## src/rtl/quadrature_encoder_emulator.sv

```systemverilog
// quadrature_encoder_emulator
// Turns signed step-count / edge-period move commands into x4 incremental
// encoder A/B outputs. One step is one quadrature edge. The A/B phase and the
// position count persist across moves and are cleared only by rst.
module quadrature_encoder_emulator #(
    parameter int CNT_W = 32,
    parameter int PER_W = 16
) (
    input  logic                    clk,
    input  logic                    rst,
    input  logic                    cmd_valid,
    output logic                    cmd_ready,
    input  logic signed [CNT_W-1:0] cmd_steps,
    input  logic        [PER_W-1:0] cmd_period,
    input  logic                    abort,
    output logic                    A,
    output logic                    B,
    output logic                    edge_stb,
    output logic                    direction,
    output logic                    busy,
    output logic                    done,
    output logic signed [CNT_W-1:0] position
);

    localparam logic [CNT_W-1:0] ZERO_CNT = {CNT_W{1'b0}};
    localparam logic [CNT_W-1:0] ONE_CNT  = {{(CNT_W-1){1'b0}}, 1'b1};
    localparam logic [PER_W-1:0] ZERO_PER = {PER_W{1'b0}};
    localparam logic [PER_W-1:0] ONE_PER  = {{(PER_W-1){1'b0}}, 1'b1};

    typedef enum logic [0:0] {
        ST_IDLE = 1'b0,
        ST_RUN  = 1'b1
    } state_e;

    state_e           state_q, state_d;
    logic [CNT_W-1:0] rem_q,   rem_d;
    logic [PER_W-1:0] per_q,   per_d;
    logic [PER_W-1:0] timer_q, timer_d;
    logic [CNT_W-1:0] pos_q,   pos_d;
    logic             a_q,     a_d;
    logic             b_q,     b_d;
    logic             edge_q,  edge_d;
    logic             dir_q,   dir_d;
    logic             done_q,  done_d;

    logic [CNT_W-1:0] steps_mag_s;
    logic [PER_W-1:0] per_eff_s;
    logic             emit_s;
    logic             emit_fwd_s;
    logic [1:0]       phase_next_s;

    // Next {A,B} one quadrature step away from ab.
    // Forward walks 00->10->11->01, reverse walks the same ring backwards,
    // so exactly one channel toggles per step.
    function automatic logic [1:0] next_phase(input logic [1:0] ab, input logic fwd);
        logic [1:0] nxt;
        if (fwd) begin
            nxt = {~ab[0], ab[1]};
        end else begin
            nxt = {ab[0], ~ab[1]};
        end
        return nxt;
    endfunction

    // Magnitude of the commanded step count; unsigned so the most negative value is exact.
    always_comb begin
        if (cmd_steps[CNT_W-1]) begin
            steps_mag_s = $unsigned(~cmd_steps) + ONE_CNT;
        end else begin
            steps_mag_s = $unsigned(cmd_steps);
        end
    end

    // A zero period would never produce an edge, so it runs at one clock per edge.
    always_comb begin
        if (cmd_period == ZERO_PER) begin
            per_eff_s = ONE_PER;
        end else begin
            per_eff_s = cmd_period;
        end
    end

    // Move sequencing: accept, edge timing, completion and abort.
    always_comb begin
        state_d    = state_q;
        rem_d      = rem_q;
        per_d      = per_q;
        timer_d    = timer_q;
        dir_d      = dir_q;
        done_d     = 1'b0;
        emit_s     = 1'b0;
        emit_fwd_s = dir_q;
        case (state_q)
            ST_IDLE: begin
                if (cmd_valid) begin
                    dir_d = ~cmd_steps[CNT_W-1];
                    per_d = per_eff_s;
                    if (steps_mag_s == ZERO_CNT) begin
                        // Empty move: acknowledge with done, never leave IDLE.
                        done_d = 1'b1;
                    end else begin
                        state_d = ST_RUN;
                        if (per_eff_s == ONE_PER) begin
                            // First edge is due one cycle after accept, so emit it now.
                            emit_s     = 1'b1;
                            emit_fwd_s = ~cmd_steps[CNT_W-1];
                            rem_d      = steps_mag_s - ONE_CNT;
                            timer_d    = ONE_PER;
                        end else begin
                            // timer counts cycles left until the next edge decision.
                            rem_d   = steps_mag_s;
                            timer_d = per_eff_s - ONE_PER;
                        end
                    end
                end else begin
                    state_d = ST_IDLE;
                end
            end
            ST_RUN: begin
                if (abort) begin
                    // Stop without further edges and without done.
                    state_d = ST_IDLE;
                end else if (rem_q == ZERO_CNT) begin
                    // Last edge is on the outputs this cycle; finish the move.
                    state_d = ST_IDLE;
                    done_d  = 1'b1;
                end else if (timer_q == ONE_PER) begin
                    emit_s  = 1'b1;
                    rem_d   = rem_q - ONE_CNT;
                    timer_d = per_q;
                end else begin
                    timer_d = timer_q - ONE_PER;
                end
            end
            default: begin
                state_d = ST_IDLE;
            end
        endcase
    end

    // Phase, strobe and position update for an edge decided this cycle.
    always_comb begin
        phase_next_s = next_phase({a_q, b_q}, emit_fwd_s);
        if (emit_s) begin
            a_d    = phase_next_s[1];
            b_d    = phase_next_s[0];
            edge_d = 1'b1;
            if (emit_fwd_s) begin
                pos_d = pos_q + ONE_CNT;
            end else begin
                pos_d = pos_q - ONE_CNT;
            end
        end else begin
            a_d    = a_q;
            b_d    = b_q;
            edge_d = 1'b0;
            pos_d  = pos_q;
        end
    end

    // State and output registers; rst discards any move in progress.
    always_ff @(posedge clk or posedge rst) begin
        if (rst) begin
            state_q <= ST_IDLE;
            rem_q   <= ZERO_CNT;
            per_q   <= ONE_PER;
            timer_q <= ONE_PER;
            pos_q   <= ZERO_CNT;
            a_q     <= 1'b0;
            b_q     <= 1'b0;
            edge_q  <= 1'b0;
            dir_q   <= 1'b0;
            done_q  <= 1'b0;
        end else begin
            state_q <= state_d;
            rem_q   <= rem_d;
            per_q   <= per_d;
            timer_q <= timer_d;
            pos_q   <= pos_d;
            a_q     <= a_d;
            b_q     <= b_d;
            edge_q  <= edge_d;
            dir_q   <= dir_d;
            done_q  <= done_d;
        end
    end

    assign cmd_ready = (state_q == ST_IDLE);
    assign busy      = (state_q == ST_RUN);
    assign A         = a_q;
    assign B         = b_q;
    assign edge_stb  = edge_q;
    assign direction = dir_q;
    assign done      = done_q;
    assign position  = pos_q;

endmodule

```

## config.mk

```make
export PLATFORM = ihp-sg13g2
export DESIGN_NAME = quadrature_encoder_emulator
export DESIGN_NICKNAME = d
export VERILOG_FILES = /design/src/rtl/quadrature_encoder_emulator.sv
export SDC_FILE = /design/constraint.sdc
export NUM_CORES = 1
export LEC_CHECK = 0
export ABC_CLOCK_PERIOD_IN_PS = 3900
export BUFFER_PORTS_ARGS = -buffer_cell sg13g2_buf_2
export CAP_MARGIN = 20
export CORE_ASPECT_RATIO = 1.2
export CORE_UTILIZATION = 30
export CTS_BUF_LIST = sg13g2_buf_4
export DETAILED_ROUTE_END_ITERATION = 12
export SYNTH_ARGS = -nofsm -noshare
export SYNTH_HDL_FRONTEND = slang
export SYNTH_SLANG_ARGS = --single-unit
```

## constraint.sdc

```tcl
create_clock -name clk -period 3.9 [get_ports clk]
set_clock_uncertainty 0.2 [all_clocks]
set_input_delay 0 -clock clk [delete_from_list [all_inputs] [get_ports clk]]
set_output_delay 0 -clock clk [all_outputs]
set_load 0.02 [all_outputs]
```

==> metrics.cfg, run 1 <==
[run_status]
outcome=complete, but fails checks
violations=fanout limit

[routing]
drtPass1Iterations=5
drt-metal2-wl_mm=17.8
top_layer=Metal4
initialDrtViolationCount=583
drc=0
via_per_inst=6.82
wl_per_cell_um=27.4
wl_metal4_mm=1.65
ant_nets=0
metal3_wirelength_mm=12.0
vias=7832
wirelength_mm=31.5

[sta]
setup_viol=0
period_needed_ps=2950
grt_setup_unrepaired=no
drv_slew=0
slew_headroom=0.772
tightest_slew_ps=571
period_share=0.757
fmax_ghz=0.339
finalSetupTns_ps=0
final_hold_viol_count=0
drv_fanout=1

[power]
irDropWorstVdd_v=0.00266
switching_share=0.242
switchingPower_mw=0.676
power_density_nw_per_um2=177
internal_power_mw=2.11
comb_power_share=0.207
clock_power_share=0.150
power.total_mw=2.79
power.leakage_nw=1960
seqPwrFrac=0.644

[worst_setup_path]
critPathKind=in -> reg
crit_slowest_cell=nand4_1
r2r-start=rem_q[1]$_DFFE_PP0P_
cp.arrival_ps=2930
cp.required_ps=3880
r2r_cells=11
worstSetupStartpoint=cmd_steps[11]
start_kind=primary input
crit_chain=dlygate4sd3_1 -> buf_2 -> nor4_2 -> nand4_1 -> a21o_1 -> a22oi_1 -> and4_1 -> nand3b_1 -> nand2_2 -> buf_1 -> buf_1 -> nor3_1 -> o21ai_1 -> xnor2_1
crit_fanout=8
end_kind=flop
max_stage_delay_ps=380
worst_path_most_repeated_cell=buf_1
r2r_slack_ps=1170
reg2reg_to=rem_q[28]$_DFFE_PP0P_

[cells_and_area]
areaGrowthSynthToFinish_pct=11.5
instances_no_fill=1149
drive_above_1_share=0.111
final_nets=1193
design_area_um2=15700
fillers=3111
antenna_cells=0

[die]
tap_cells=0
dieArea_um2=63500
core-area_um2=46200
dieHeight_um=273
rows=62
start_util=0.305
die_w_um=233
pin_count=91

[logic_synthesis]
synth_top_cell_area_share=0.354
ys_seq_area_frac=0.354
yosysUniqueCellTypes=35
yosysMostFrequentCell=dfrbpq_1
synth_top_area_cell=dfrbpq_1
syn_avg_cell_area_um2=14.0
synth_warnings=1
synthFlopType=dfrbpq_1
netlist_top_cells_count=dfrbpq_1, o21ai_1, nor2_1
syn-instance-count=1006
synth_area_leaders=dfrbpq_1, o21ai_1, xnor2_1
syn_nets=1058
ys_seq_elements=102
netlist_area_um2=14100

[global_routing]
grt_pass1_wl_mm=49.5
grt_pass1_vias=7566
antenna_found_initial=0
grt-ovfl-total=0
grt_max_degree=17
grt_use_total=0.0658

[clock_tree]
cts_sinks=102
h-tree-depth=4
clock-root-buffer=buf_4
insertion_delay_ps=310
clock_path_buffers=2
cts_buffers=17
tritoncts=built
clk_pin_slew_ps=50
cts_resized=0

[run]
cap_viol_max_count=0

[min_path]
whs_path_depth=8
min_to=rem_q[24]$_DFFE_PP0P_
hp-start=cmd_steps[24]
worst_hold_path_type=in -> reg

[placement]
placed_cells=1065
hpwl_mm=24.3
postPlaceCellArea_um2=14500
portBuffers=90
gp_congestion=0.493

## metal layers
metal,vias to the layer above,track usage
Metal5,-,0
Metal4,0,0.00167
Metal3,273,0.0879
Metal2,3699,0.185
Metal1,3860,-
## worst max-delay path by stage
stage,slack [ps],cells after the start,endpoint
after CTS,1010,14,position[24]$_DFFE_PP0P_
after detailed placement,1060,13,position[24]$_DFFE_PP0P_
after floorplan,1740,1,A$_DFFE_PP0P_
final,950,14,position[24]$_DFFE_PP0P_
after global placement,1090,13,position[27]$_DFFE_PP0P_
after global routing,790,14,position[24]$_DFFE_PP0P_
## power by group through the flow
stage	Combinational, mW	Sequential, mW	Clock, mW
after global placement	0.518	1.81	0
after global routing	0.647	1.82	0.462
after CTS	0.573	1.80	0.429
after detailed placement	0.525	1.82	0
after floorplan	0.439	1.78	0
final	0.577	1.80	0.418
## registers in the layout, summed over array words and instances (netlist names)
signal and cells:
per_q 16, A 1, timer_q 16, B 1, rem_q 32, done 1, busy 1, direction 1
position 32, edge_stb 1
## layout by cell type (no fill, tap or decap)
cell type      Yosys  final
a21oi_2            4      4
buf_2             15     90
inv_2              2      2
nand2b_1          24     24
and3_1            10     10
nor3_1            42     42
and4_1            11     11
o21ai_1          100    100
nand2_2            3      3
nand4_1           31     31
and2_1            23     23
a21oi_1           76     76
a22oi_1           14     14
or3_1              3      3
nand3_1           39     39
nand2_1           76     76
nor2b_1           11     11
xor2_1            27     27
mux2_1            31     31
nor4_2             8      8
nor2_2             1      1
buf_1             71     71
a21o_1            15     15
nand3b_1           9      9
nor2_1            85     85
or4_1             10     10
xnor2_1           50     50
inv_1             34     44
a221oi_1          18     18
nor4_1            23     23
or2_1             19     19
dfrbpq_1         102    102
buf_4             10     17
nor3_2             3      3
dlygate4sd3_1      0     57
## logic make-up (layout without fill, tap and decap cells)
| group | Yosys count | count (layout) | share of synthesized area |
|---|---|---|---|
| AO/OA/AOI/OAI | 227 | 227 | 0.160 |
| buffers and inverters | 138 | 281 | 0.0806 |
| XOR/XNOR | 77 | 77 | 0.0792 |
| flip-flops | 102 | 102 | 0.354 |
| multiplexers | 31 | 31 | 0.0399 |
| AND/OR/NAND/NOR | 431 | 431 | 0.286 |
## timing repair
action	CTS	global route
setup buffers	0	0
endpoints found under the hold margin	67	0
hold buffers	57	0
## layout make-up
cell class | count | area, µm² | share of cell area
clock buffer | 17 | 247 | 0.0157
clock inverter | 10 | 54.4 | 0.00346
inverter | 36 | 200 | 0.0127
multi-input combinational | 766 | 7980 | 0.507
sequential | 102 | 5000 | 0.317
timing repair buffer | 218 | 2260 | 0.144
## worst max-delay path: cells and delay by family
family          cells  cell delay [ps]
simple gates        6             1520
buf+inv             4              850
compound gates      3              420
xor+xnor            1              120
## metrics by stage
| step | worst slack, ps | hold WS, ps | util |
|---|---|---|---|
| after floorplan | 1740 | -77.2 | - |
| after global placement | 1090 | 12.1 | 0.314 |
| after detailed placement | 1060 | 13.8 | 0.314 |
| after CTS | 1010 | 11.6 | 0.340 |
| after global routing | 788 | 26.9 | 0.340 |
| final | 950 | 40.4 | 0.340 |
Power figures use the tool's default switching activity.
==> inputs of run 2 (changes only) <==
--- a/config.mk
+++ b/config.mk
@@ -5,7 +5,7 @@
 export SDC_FILE = /design/constraint.sdc
 export NUM_CORES = 1
 export LEC_CHECK = 0
-export ABC_CLOCK_PERIOD_IN_PS = 3900
+export ABC_CLOCK_PERIOD_IN_PS = 2700
 export BUFFER_PORTS_ARGS = -buffer_cell sg13g2_buf_2
 export CAP_MARGIN = 20
 export CORE_ASPECT_RATIO = 1.2
==> constraint.sdc (replaced) <==
create_clock -name clk -period 2.7 [get_ports clk]
set_clock_uncertainty 0.2 [all_clocks]
set_input_delay 0 -clock clk [delete_from_list [all_inputs] [get_ports clk]]
set_output_delay 0 -clock clk [all_outputs]
set_load 0.02 [all_outputs]
==> run 2 against run 1 <==
Sequential power rose by 44%. The flow still finishes with violations (fanout limit). Global-route usage rose by 0.081 points. Setup slack got worse by 800 ps. Highest routed layer is now Metal5. Largest power group unchanged. Clock-buffer cell count did not move. Clock power rose by 42%. Critical endpoint is now position[2]$_DFFE_PP0P_. Wire length rose by 1.1%. Flip-flop and latch count did not move. Final cell count rose by 2.7%. Register-to-register slack got worse by 900 ps. Die area did not move. Critical path depth rose by 3. Via count rose by 0.19%.
==> metrics.cfg, run 2 (same netlist as run 1, synthesis figures left out) <==
[placement]
gp_congestion=0.500  ; was 0.493
hpwl_mm=24.8  ; was 24.3 mm
placed_cells=1089  ; was 1065
portBuffers=90  ; unchanged
postPlaceCellArea_um2=14700  ; was 14500 µm²
dp_worst_setup_slack_ps=77.9  ; was 1060 ps

[sta]
setup_viol=0  ; unchanged
finalSetupTns_ps=0  ; unchanged
drv_slew=0  ; unchanged
tightest_slew_ps=359  ; was 571 ps
fmax_ghz=0.391
period_share=0.946
layout_setup_ws_ps=146  ; was 950 ps
period_needed_ps=2550
grt_setup_unrepaired=no  ; unchanged
final_hold_viol_count=0  ; unchanged
slew_headroom=0.857  ; was 0.772
drv_fanout=1  ; unchanged

[global_routing]
grt_max_degree=17  ; unchanged
antenna_found_initial=0  ; unchanged
grt_util_metal2=0.188  ; was 0.185
grt_use_total=0.0666  ; was 0.0658
grt.busiest_layer=Metal2  ; unchanged
grt-ovfl-total=0  ; unchanged
globalRoutemetal3Util=0.0871  ; was 0.0879
use_metal4=0.00312  ; was 0.00167
grt_pass1_vias=7630  ; was 7566
grt_pass1_wl_mm=50.3  ; was 49.5 mm

[worst_setup_path]
start_kind=primary input  ; unchanged
worst_path_most_repeated_cell=buf_2  ; was buf_1
end_kind=flop  ; unchanged
max_stage_delay_ps=360  ; was 380 ps
cp.required_ps=2680  ; was 3880 ps
critPathKind=in -> reg  ; unchanged
crit_fanout=8  ; unchanged
crit_chain=dlygate4sd3_1 -> buf_2 -> nor4_2 -> buf_2 -> and4_1 -> nand2_2 -> a221oi_1 -> and4_1 -> nand3b_1 -> buf_4 -> buf_4 -> and2_1 -> buf_2 -> buf_1 -> nor3_1 -> o21ai_1 -> xnor2_1  ; was dlygate4sd3_1 -> buf_2 -> nor4_2 -> nand4_1 -> a21o_1 -> a22oi_1 -> and4_1 -> nand3b_1 -> nand2_2 -> buf_1 -> buf_1 -> nor3_1 -> o21ai_1 -> xnor2_1
critPathBufInv=7  ; was 4
crit_slowest_cell=dlygate4sd3_1  ; was nand4_1
cp.arrival_ps=2540  ; was 2930 ps
cp_top_family=simple AND/OR/NAND/NOR gates  ; unchanged

[power]
irDropWorstVdd_v=0.00403  ; was 0.00266 V
switching_share=0.240  ; was 0.242
power_density_nw_per_um2=252  ; was 177 nW/µm²
power.leakage_nw=1950  ; was 1960 nW
switchingPower_mw=0.970  ; was 0.676 mW
seqPwrFrac=0.643  ; was 0.644
internal_power_mw=3.06  ; was 2.11 mW
comb_power_share=0.210  ; was 0.207
clock_power_share=0.147  ; was 0.150

[routing]
initialDrtViolationCount=596  ; was 583
ant_nets=0  ; unchanged
drtPass1Iterations=5  ; unchanged
wirelength_mm=31.8  ; was 31.5 mm
via_per_inst=6.65  ; was 6.82
vias=7847  ; was 7832
drc=0  ; unchanged
wl_per_cell_um=27.0  ; was 27.4 µm

[clock_tree]
clock_path_buffers=2  ; unchanged
insertion_delay_ps=300  ; was 310 ps
cts_sinks=102  ; unchanged
tritoncts=built  ; unchanged
clock-root-buffer=buf_4  ; unchanged
cts_buffers=17  ; unchanged
h-tree-depth=4  ; unchanged
clk_pin_slew_ps=50  ; about the same

[run_status]
outcome=complete, but fails checks  ; unchanged
violations=fanout limit  ; unchanged

[die]
dieArea_um2=63500  ; unchanged
start_util=0.305  ; unchanged
core-area_um2=46200  ; unchanged
dieHeight_um=273  ; unchanged
pin_count=91  ; unchanged
rows=62  ; unchanged
die_w_um=233  ; unchanged
tap_cells=0  ; unchanged

[cells_and_area]
final_nets=1224  ; was 1193
antenna_cells=0  ; unchanged
design_area_um2=16000  ; was 15700 µm²
final_cell_mix=dfrbpq_1, o21ai_1, buf_2  ; unchanged
instances_no_fill=1180  ; was 1149
areaGrowthSynthToFinish_pct=13.6  ; was 11.5%
final_common_cell=dfrbpq_1  ; unchanged
drive_above_1_share=0.118  ; was 0.111

[run]
cap_viol_max_count=0  ; unchanged

[min_path]
worst_hold_path_type=in -> reg  ; unchanged

[run 2: cell count changes in the layout (fill, tap and decap cells not counted)]
cell	delta
buf_1	+19
buf_4	+3
dlygate4sd3_1	+2
buf_8	+1
nor2_1	-1
buf_2	+6
nor2_2	+1
[run 2: power groups by stage]
stage / clock, mW / combinational (mW) / sequential [mW]
final: 0.595 / 0.847 / 2.60
after global routing: 0.667 / 0.946 / 2.62
after floorplan: 0 / 0.634 / 2.57
after detailed placement: 0 / 0.774 / 2.62
after global placement: 0 / 0.764 / 2.62
after CTS: 0.616 / 0.840 / 2.59
[run 2: repair_timing]
action	4_1_cts	5_1_grt
gates resized for setup	0	2
endpoints found under the setup margin	0	27
hold buffers	59	0
hold endpoints to repair	72	0
setup buffers	0	5
[run 2: layout make-up]
type                            count  area, µm²
Clock buffer                       17        247
Inverter                           36        200
Multi-Input combinational cell    766       7980
Sequential cell                   102       5000
Timing Repair Buffer              249       2550
Clock inverter                     10       54.4
Fill cell                        3063      30200
[run 2: path summary, 6_finish.rpt]
path	startpoint	endpoint	slack (ps)	depth (start not counted)
max in group asynchronous	rst	position[7]$_DFFE_PP0P_	1340	6
worst max register to register	rem_q[10]$_DFFE_PP0P_	rem_q[4]$_DFFE_PP0P_	270	10
min in group asynchronous	rst	position[20]$_DFFE_PP0P_	180	3
worst min-delay path	cmd_steps[22]	rem_q[22]$_DFFE_PP0P_	60	5
worst min register to register	position[31]$_DFFE_PP0P_	position[31]$_DFFE_PP0P_	90	1
worst max-delay path	cmd_steps[0]	position[2]$_DFFE_PP0P_	150	17
[run 2: stage by stage]
stage	total power [mW]	utilization	hold slack (ps)
after floorplan	3.20	-	-77.2
after global placement	3.38	0.318	10.2
after detailed placement	3.40	0.318	14.3
after CTS	4.05	0.346	20.9
after global routing	4.24	0.347	28.8
final	4.04	0.347	57.5
[run 2: worst register-to-register path, delay by kind of cell (launching register included)]
kind / cells / stage delay [ps]
mux: 1 / 120
simple gates: 7 / 1390
compound gates: 1 / 150
buf+inv: 1 / 230
flops: 1 / 210
[run 2: layer usage]
metal,up-vias,part of all wire,wire (µm)
Metal1,3920,-,-
Metal2,3659,0.57,18200
Metal3,262,0.38,12000
Metal4,6,0.050,1580
Metal5,-,0.00097,31
==> inputs of run 3 (changes only) <==
--- a/config.mk
+++ b/config.mk
@@ -9,9 +9,11 @@
 export BUFFER_PORTS_ARGS = -buffer_cell sg13g2_buf_2
 export CAP_MARGIN = 20
 export CORE_ASPECT_RATIO = 1.2
-export CORE_UTILIZATION = 30
+export CORE_UTILIZATION = 50
 export CTS_BUF_LIST = sg13g2_buf_4
 export DETAILED_ROUTE_END_ITERATION = 12
+export PLACE_DENSITY = 0.73
+export SLEW_MARGIN = 10
 export SYNTH_ARGS = -nofsm -noshare
 export SYNTH_HDL_FRONTEND = slang
 export SYNTH_SLANG_ARGS = --single-unit
==> run 3 against run 2 <==
The flow still finishes with violations (fanout limit). Combinational power increased by 0.9%. First-iteration DRC count is 18% lower. Setup slack got worse by 15 ps. Critical path depth decreased by 2. Utilization is 23 points higher. Sequential power hardly changed. Die area is 35% lower. Largest cell class unchanged. Largest power group unchanged. Highest routed layer unchanged.
==> metrics.cfg, run 3 (same netlist as run 1, synthesis figures left out) <==
[sta]
final_hold_viol_count=0  ; unchanged
period_share=0.952  ; was 0.946
slew_headroom=0.855  ; was 0.857
tightest_slew_ps=364  ; was 359 ps
hold-worst-slack_ps=42.6  ; was 57.5 ps
finalSetupTns_ps=0  ; unchanged
drv_fanout=1  ; unchanged
fmax_ghz=0.389  ; was 0.391 GHz
period_needed_ps=2570  ; was 2550 ps
setup_viol=0  ; unchanged
drv_slew=0  ; unchanged
grt_setup_unrepaired=no  ; unchanged

[min_path]
whs_path_depth=4  ; was 5
worst_hold_path_type=in -> reg  ; unchanged
hp-start=cmd_steps[31]  ; was cmd_steps[22]
min_to=direction$_DFFE_PP0P_  ; was rem_q[22]$_DFFE_PP0P_

[placement]
placed_cells=1081  ; was 1089
portBuffers=90  ; unchanged
gp_congestion=0.554  ; was 0.500
hpwl_mm=23.3  ; was 24.8 mm

[worst_setup_path]
crit_chain=dlygate4sd3_1 -> buf_2 -> nor4_2 -> buf_8 -> and4_1 -> and2_1 -> a221oi_1 -> nor4_2 -> a21oi_2 -> nor2_1 -> buf_2 -> a21oi_1 -> mux2_1 -> o21ai_1 -> dlygate4sd3_1  ; was dlygate4sd3_1 -> buf_2 -> nor4_2 -> buf_2 -> and4_1 -> nand2_2 -> a221oi_1 -> and4_1 -> nand3b_1 -> buf_4 -> buf_4 -> and2_1 -> buf_2 -> buf_1 -> nor3_1 -> o21ai_1 -> xnor2_1
reg2reg_to=rem_q[29]$_DFFE_PP0P_  ; was rem_q[4]$_DFFE_PP0P_
max_stage_delay_ps=380  ; was 360 ps
end_kind=flop  ; unchanged
crit_slowest_cell=dlygate4sd3_1  ; unchanged
r2r_cells=11  ; was 10
r2r-start=rem_q[0]$_DFFE_PP0P_  ; was rem_q[10]$_DFFE_PP0P_
crit_fanout=7  ; was 8
cp.required_ps=2690  ; was 2680 ps
critPathKind=in -> reg  ; unchanged
r2r_slack_ps=230  ; was 270 ps
cp.arrival_ps=2560  ; was 2540 ps
start_kind=primary input  ; unchanged

[cells_and_area]
instances_no_fill=1184  ; was 1180
antenna_cells=0  ; unchanged
final_common_cell=dfrbpq_1  ; unchanged
final_cell_mix=dfrbpq_1, buf_2, o21ai_1  ; was dfrbpq_1, o21ai_1, buf_2
areaGrowthSynthToFinish_pct=14.0  ; was 13.6%
drive_above_1_share=0.119  ; was 0.118
utilization=0.581  ; was 0.347
final_nets=1228  ; was 1224

[global_routing]
grt_max_degree=17  ; unchanged
grt_use_total=0.0985  ; was 0.0666
grt-ovfl-total=0  ; unchanged
antenna_found_initial=0  ; unchanged
grt_pass1_vias=7670  ; was 7630
grt_pass1_wl_mm=48.4  ; was 50.3 mm

[clock_tree]
h-tree-depth=4  ; unchanged
cts_buffers=17  ; unchanged
cts_sinks=102  ; unchanged
clk_pin_slew_ps=50  ; about the same
insertion_delay_ps=310  ; was 300 ps
clock_path_buffers=2  ; unchanged
tritoncts=built  ; unchanged
clock-root-buffer=buf_4  ; unchanged

[routing]
wl_metal4_mm=1.79  ; was 1.58 mm
drc=0  ; unchanged
drt-metal2-wl_mm=15.8  ; was 18.2 mm
drtPass1Iterations=5  ; unchanged
metal3_wirelength_mm=12.9  ; was 12.0 mm
initialDrtViolationCount=486  ; was 596
wirelength_mm=30.6  ; was 31.8 mm
vias=7858  ; was 7847
ant_nets=0  ; unchanged
via_per_inst=6.64  ; was 6.65
wl_per_cell_um=25.9  ; was 27.0 µm

[run]
cap_viol_max_count=0  ; unchanged

[power]
irDropWorstVdd_v=0.00575  ; was 0.00403 V
power_density_nw_per_um2=251  ; was 252 nW/µm²
power.leakage_nw=809  ; was 1950 nW

[die]
pin_count=91  ; unchanged
start_util=0.510  ; was 0.305
rows=48  ; was 62
tap_cells=0  ; unchanged
die_w_um=188  ; was 233 µm
core-area_um2=27700  ; was 46200 µm²
dieHeight_um=219  ; was 273 µm
dieArea_um2=41300  ; was 63500 µm²

[run_status]
violations=fanout limit  ; unchanged
outcome=complete, but fails checks  ; unchanged

run 3: cell count changes in the layout (fill, tap and decap cells not counted), sizes merged:
cell and change:
dlygate4sd3 +4
run 3: area by class of cell:
cell class,instances,area (µm²)
fillers,1533,11600
clock inverters,10,54.4
multi-input cells,766,7990
inverters,36,200
clock buffers,17,247
flip-flops and latches,102,5000
repair buffers,253,2610
run 3: routing by layer:
layer,share of wire,vias up,GRT usage
Metal1,-,3929,-
Metal2,0.52,3628,0.255
Metal3,0.42,293,0.147
Metal4,0.059,8,0.00445
Metal5,0.0026,-,0
run 3: worst max path at each step:
stage,start,to
6_report,cmd_steps[4],rem_q[29]$_DFFE_PP0P_
5_1_grt,cmd_period[12],rem_q[7]$_DFFE_PP0P_
4_1_cts,cmd_steps[0],rem_q[29]$_DFFE_PP0P_
3_5_place_dp,position[0]$_DFFE_PP0P_,position[25]$_DFFE_PP0P_
3_3_place_gp,position[0]$_DFFE_PP0P_,position[25]$_DFFE_PP0P_
2_1_floorplan,rst,A$_DFFE_PP0P_
run 3: timing repair:
action,in CTS,in global routing
hold endpoints to repair,74,0
hold buffers,63,0
setup buffers,0,13
resized for setup,0,1
endpoints found under the setup margin,0,8
run 3: report_power, final:
part           internal, mW  switching [mW]
clock network         0.242           0.343
registers              2.42           0.179
logic                 0.414           0.441
total                  3.07           0.963
run 3: worst max-delay path, delay by kind of cell:
family	cells	cell delay, ps
compound gates	4	370
buf+inv	5	1130
mux	1	140
simple gates	5	930
run 3: through the flow:
stage,area [µm²],power (mW),worst slack [ps]
2_1_floorplan,14100,3.20,537
3_3_place_gp,14600,3.36,254
3_5_place_dp,14600,3.38,169
4_1_cts,16000,4.04,46.3
5_1_grt,16100,4.24,32.9
6_report,16100,4.04,130
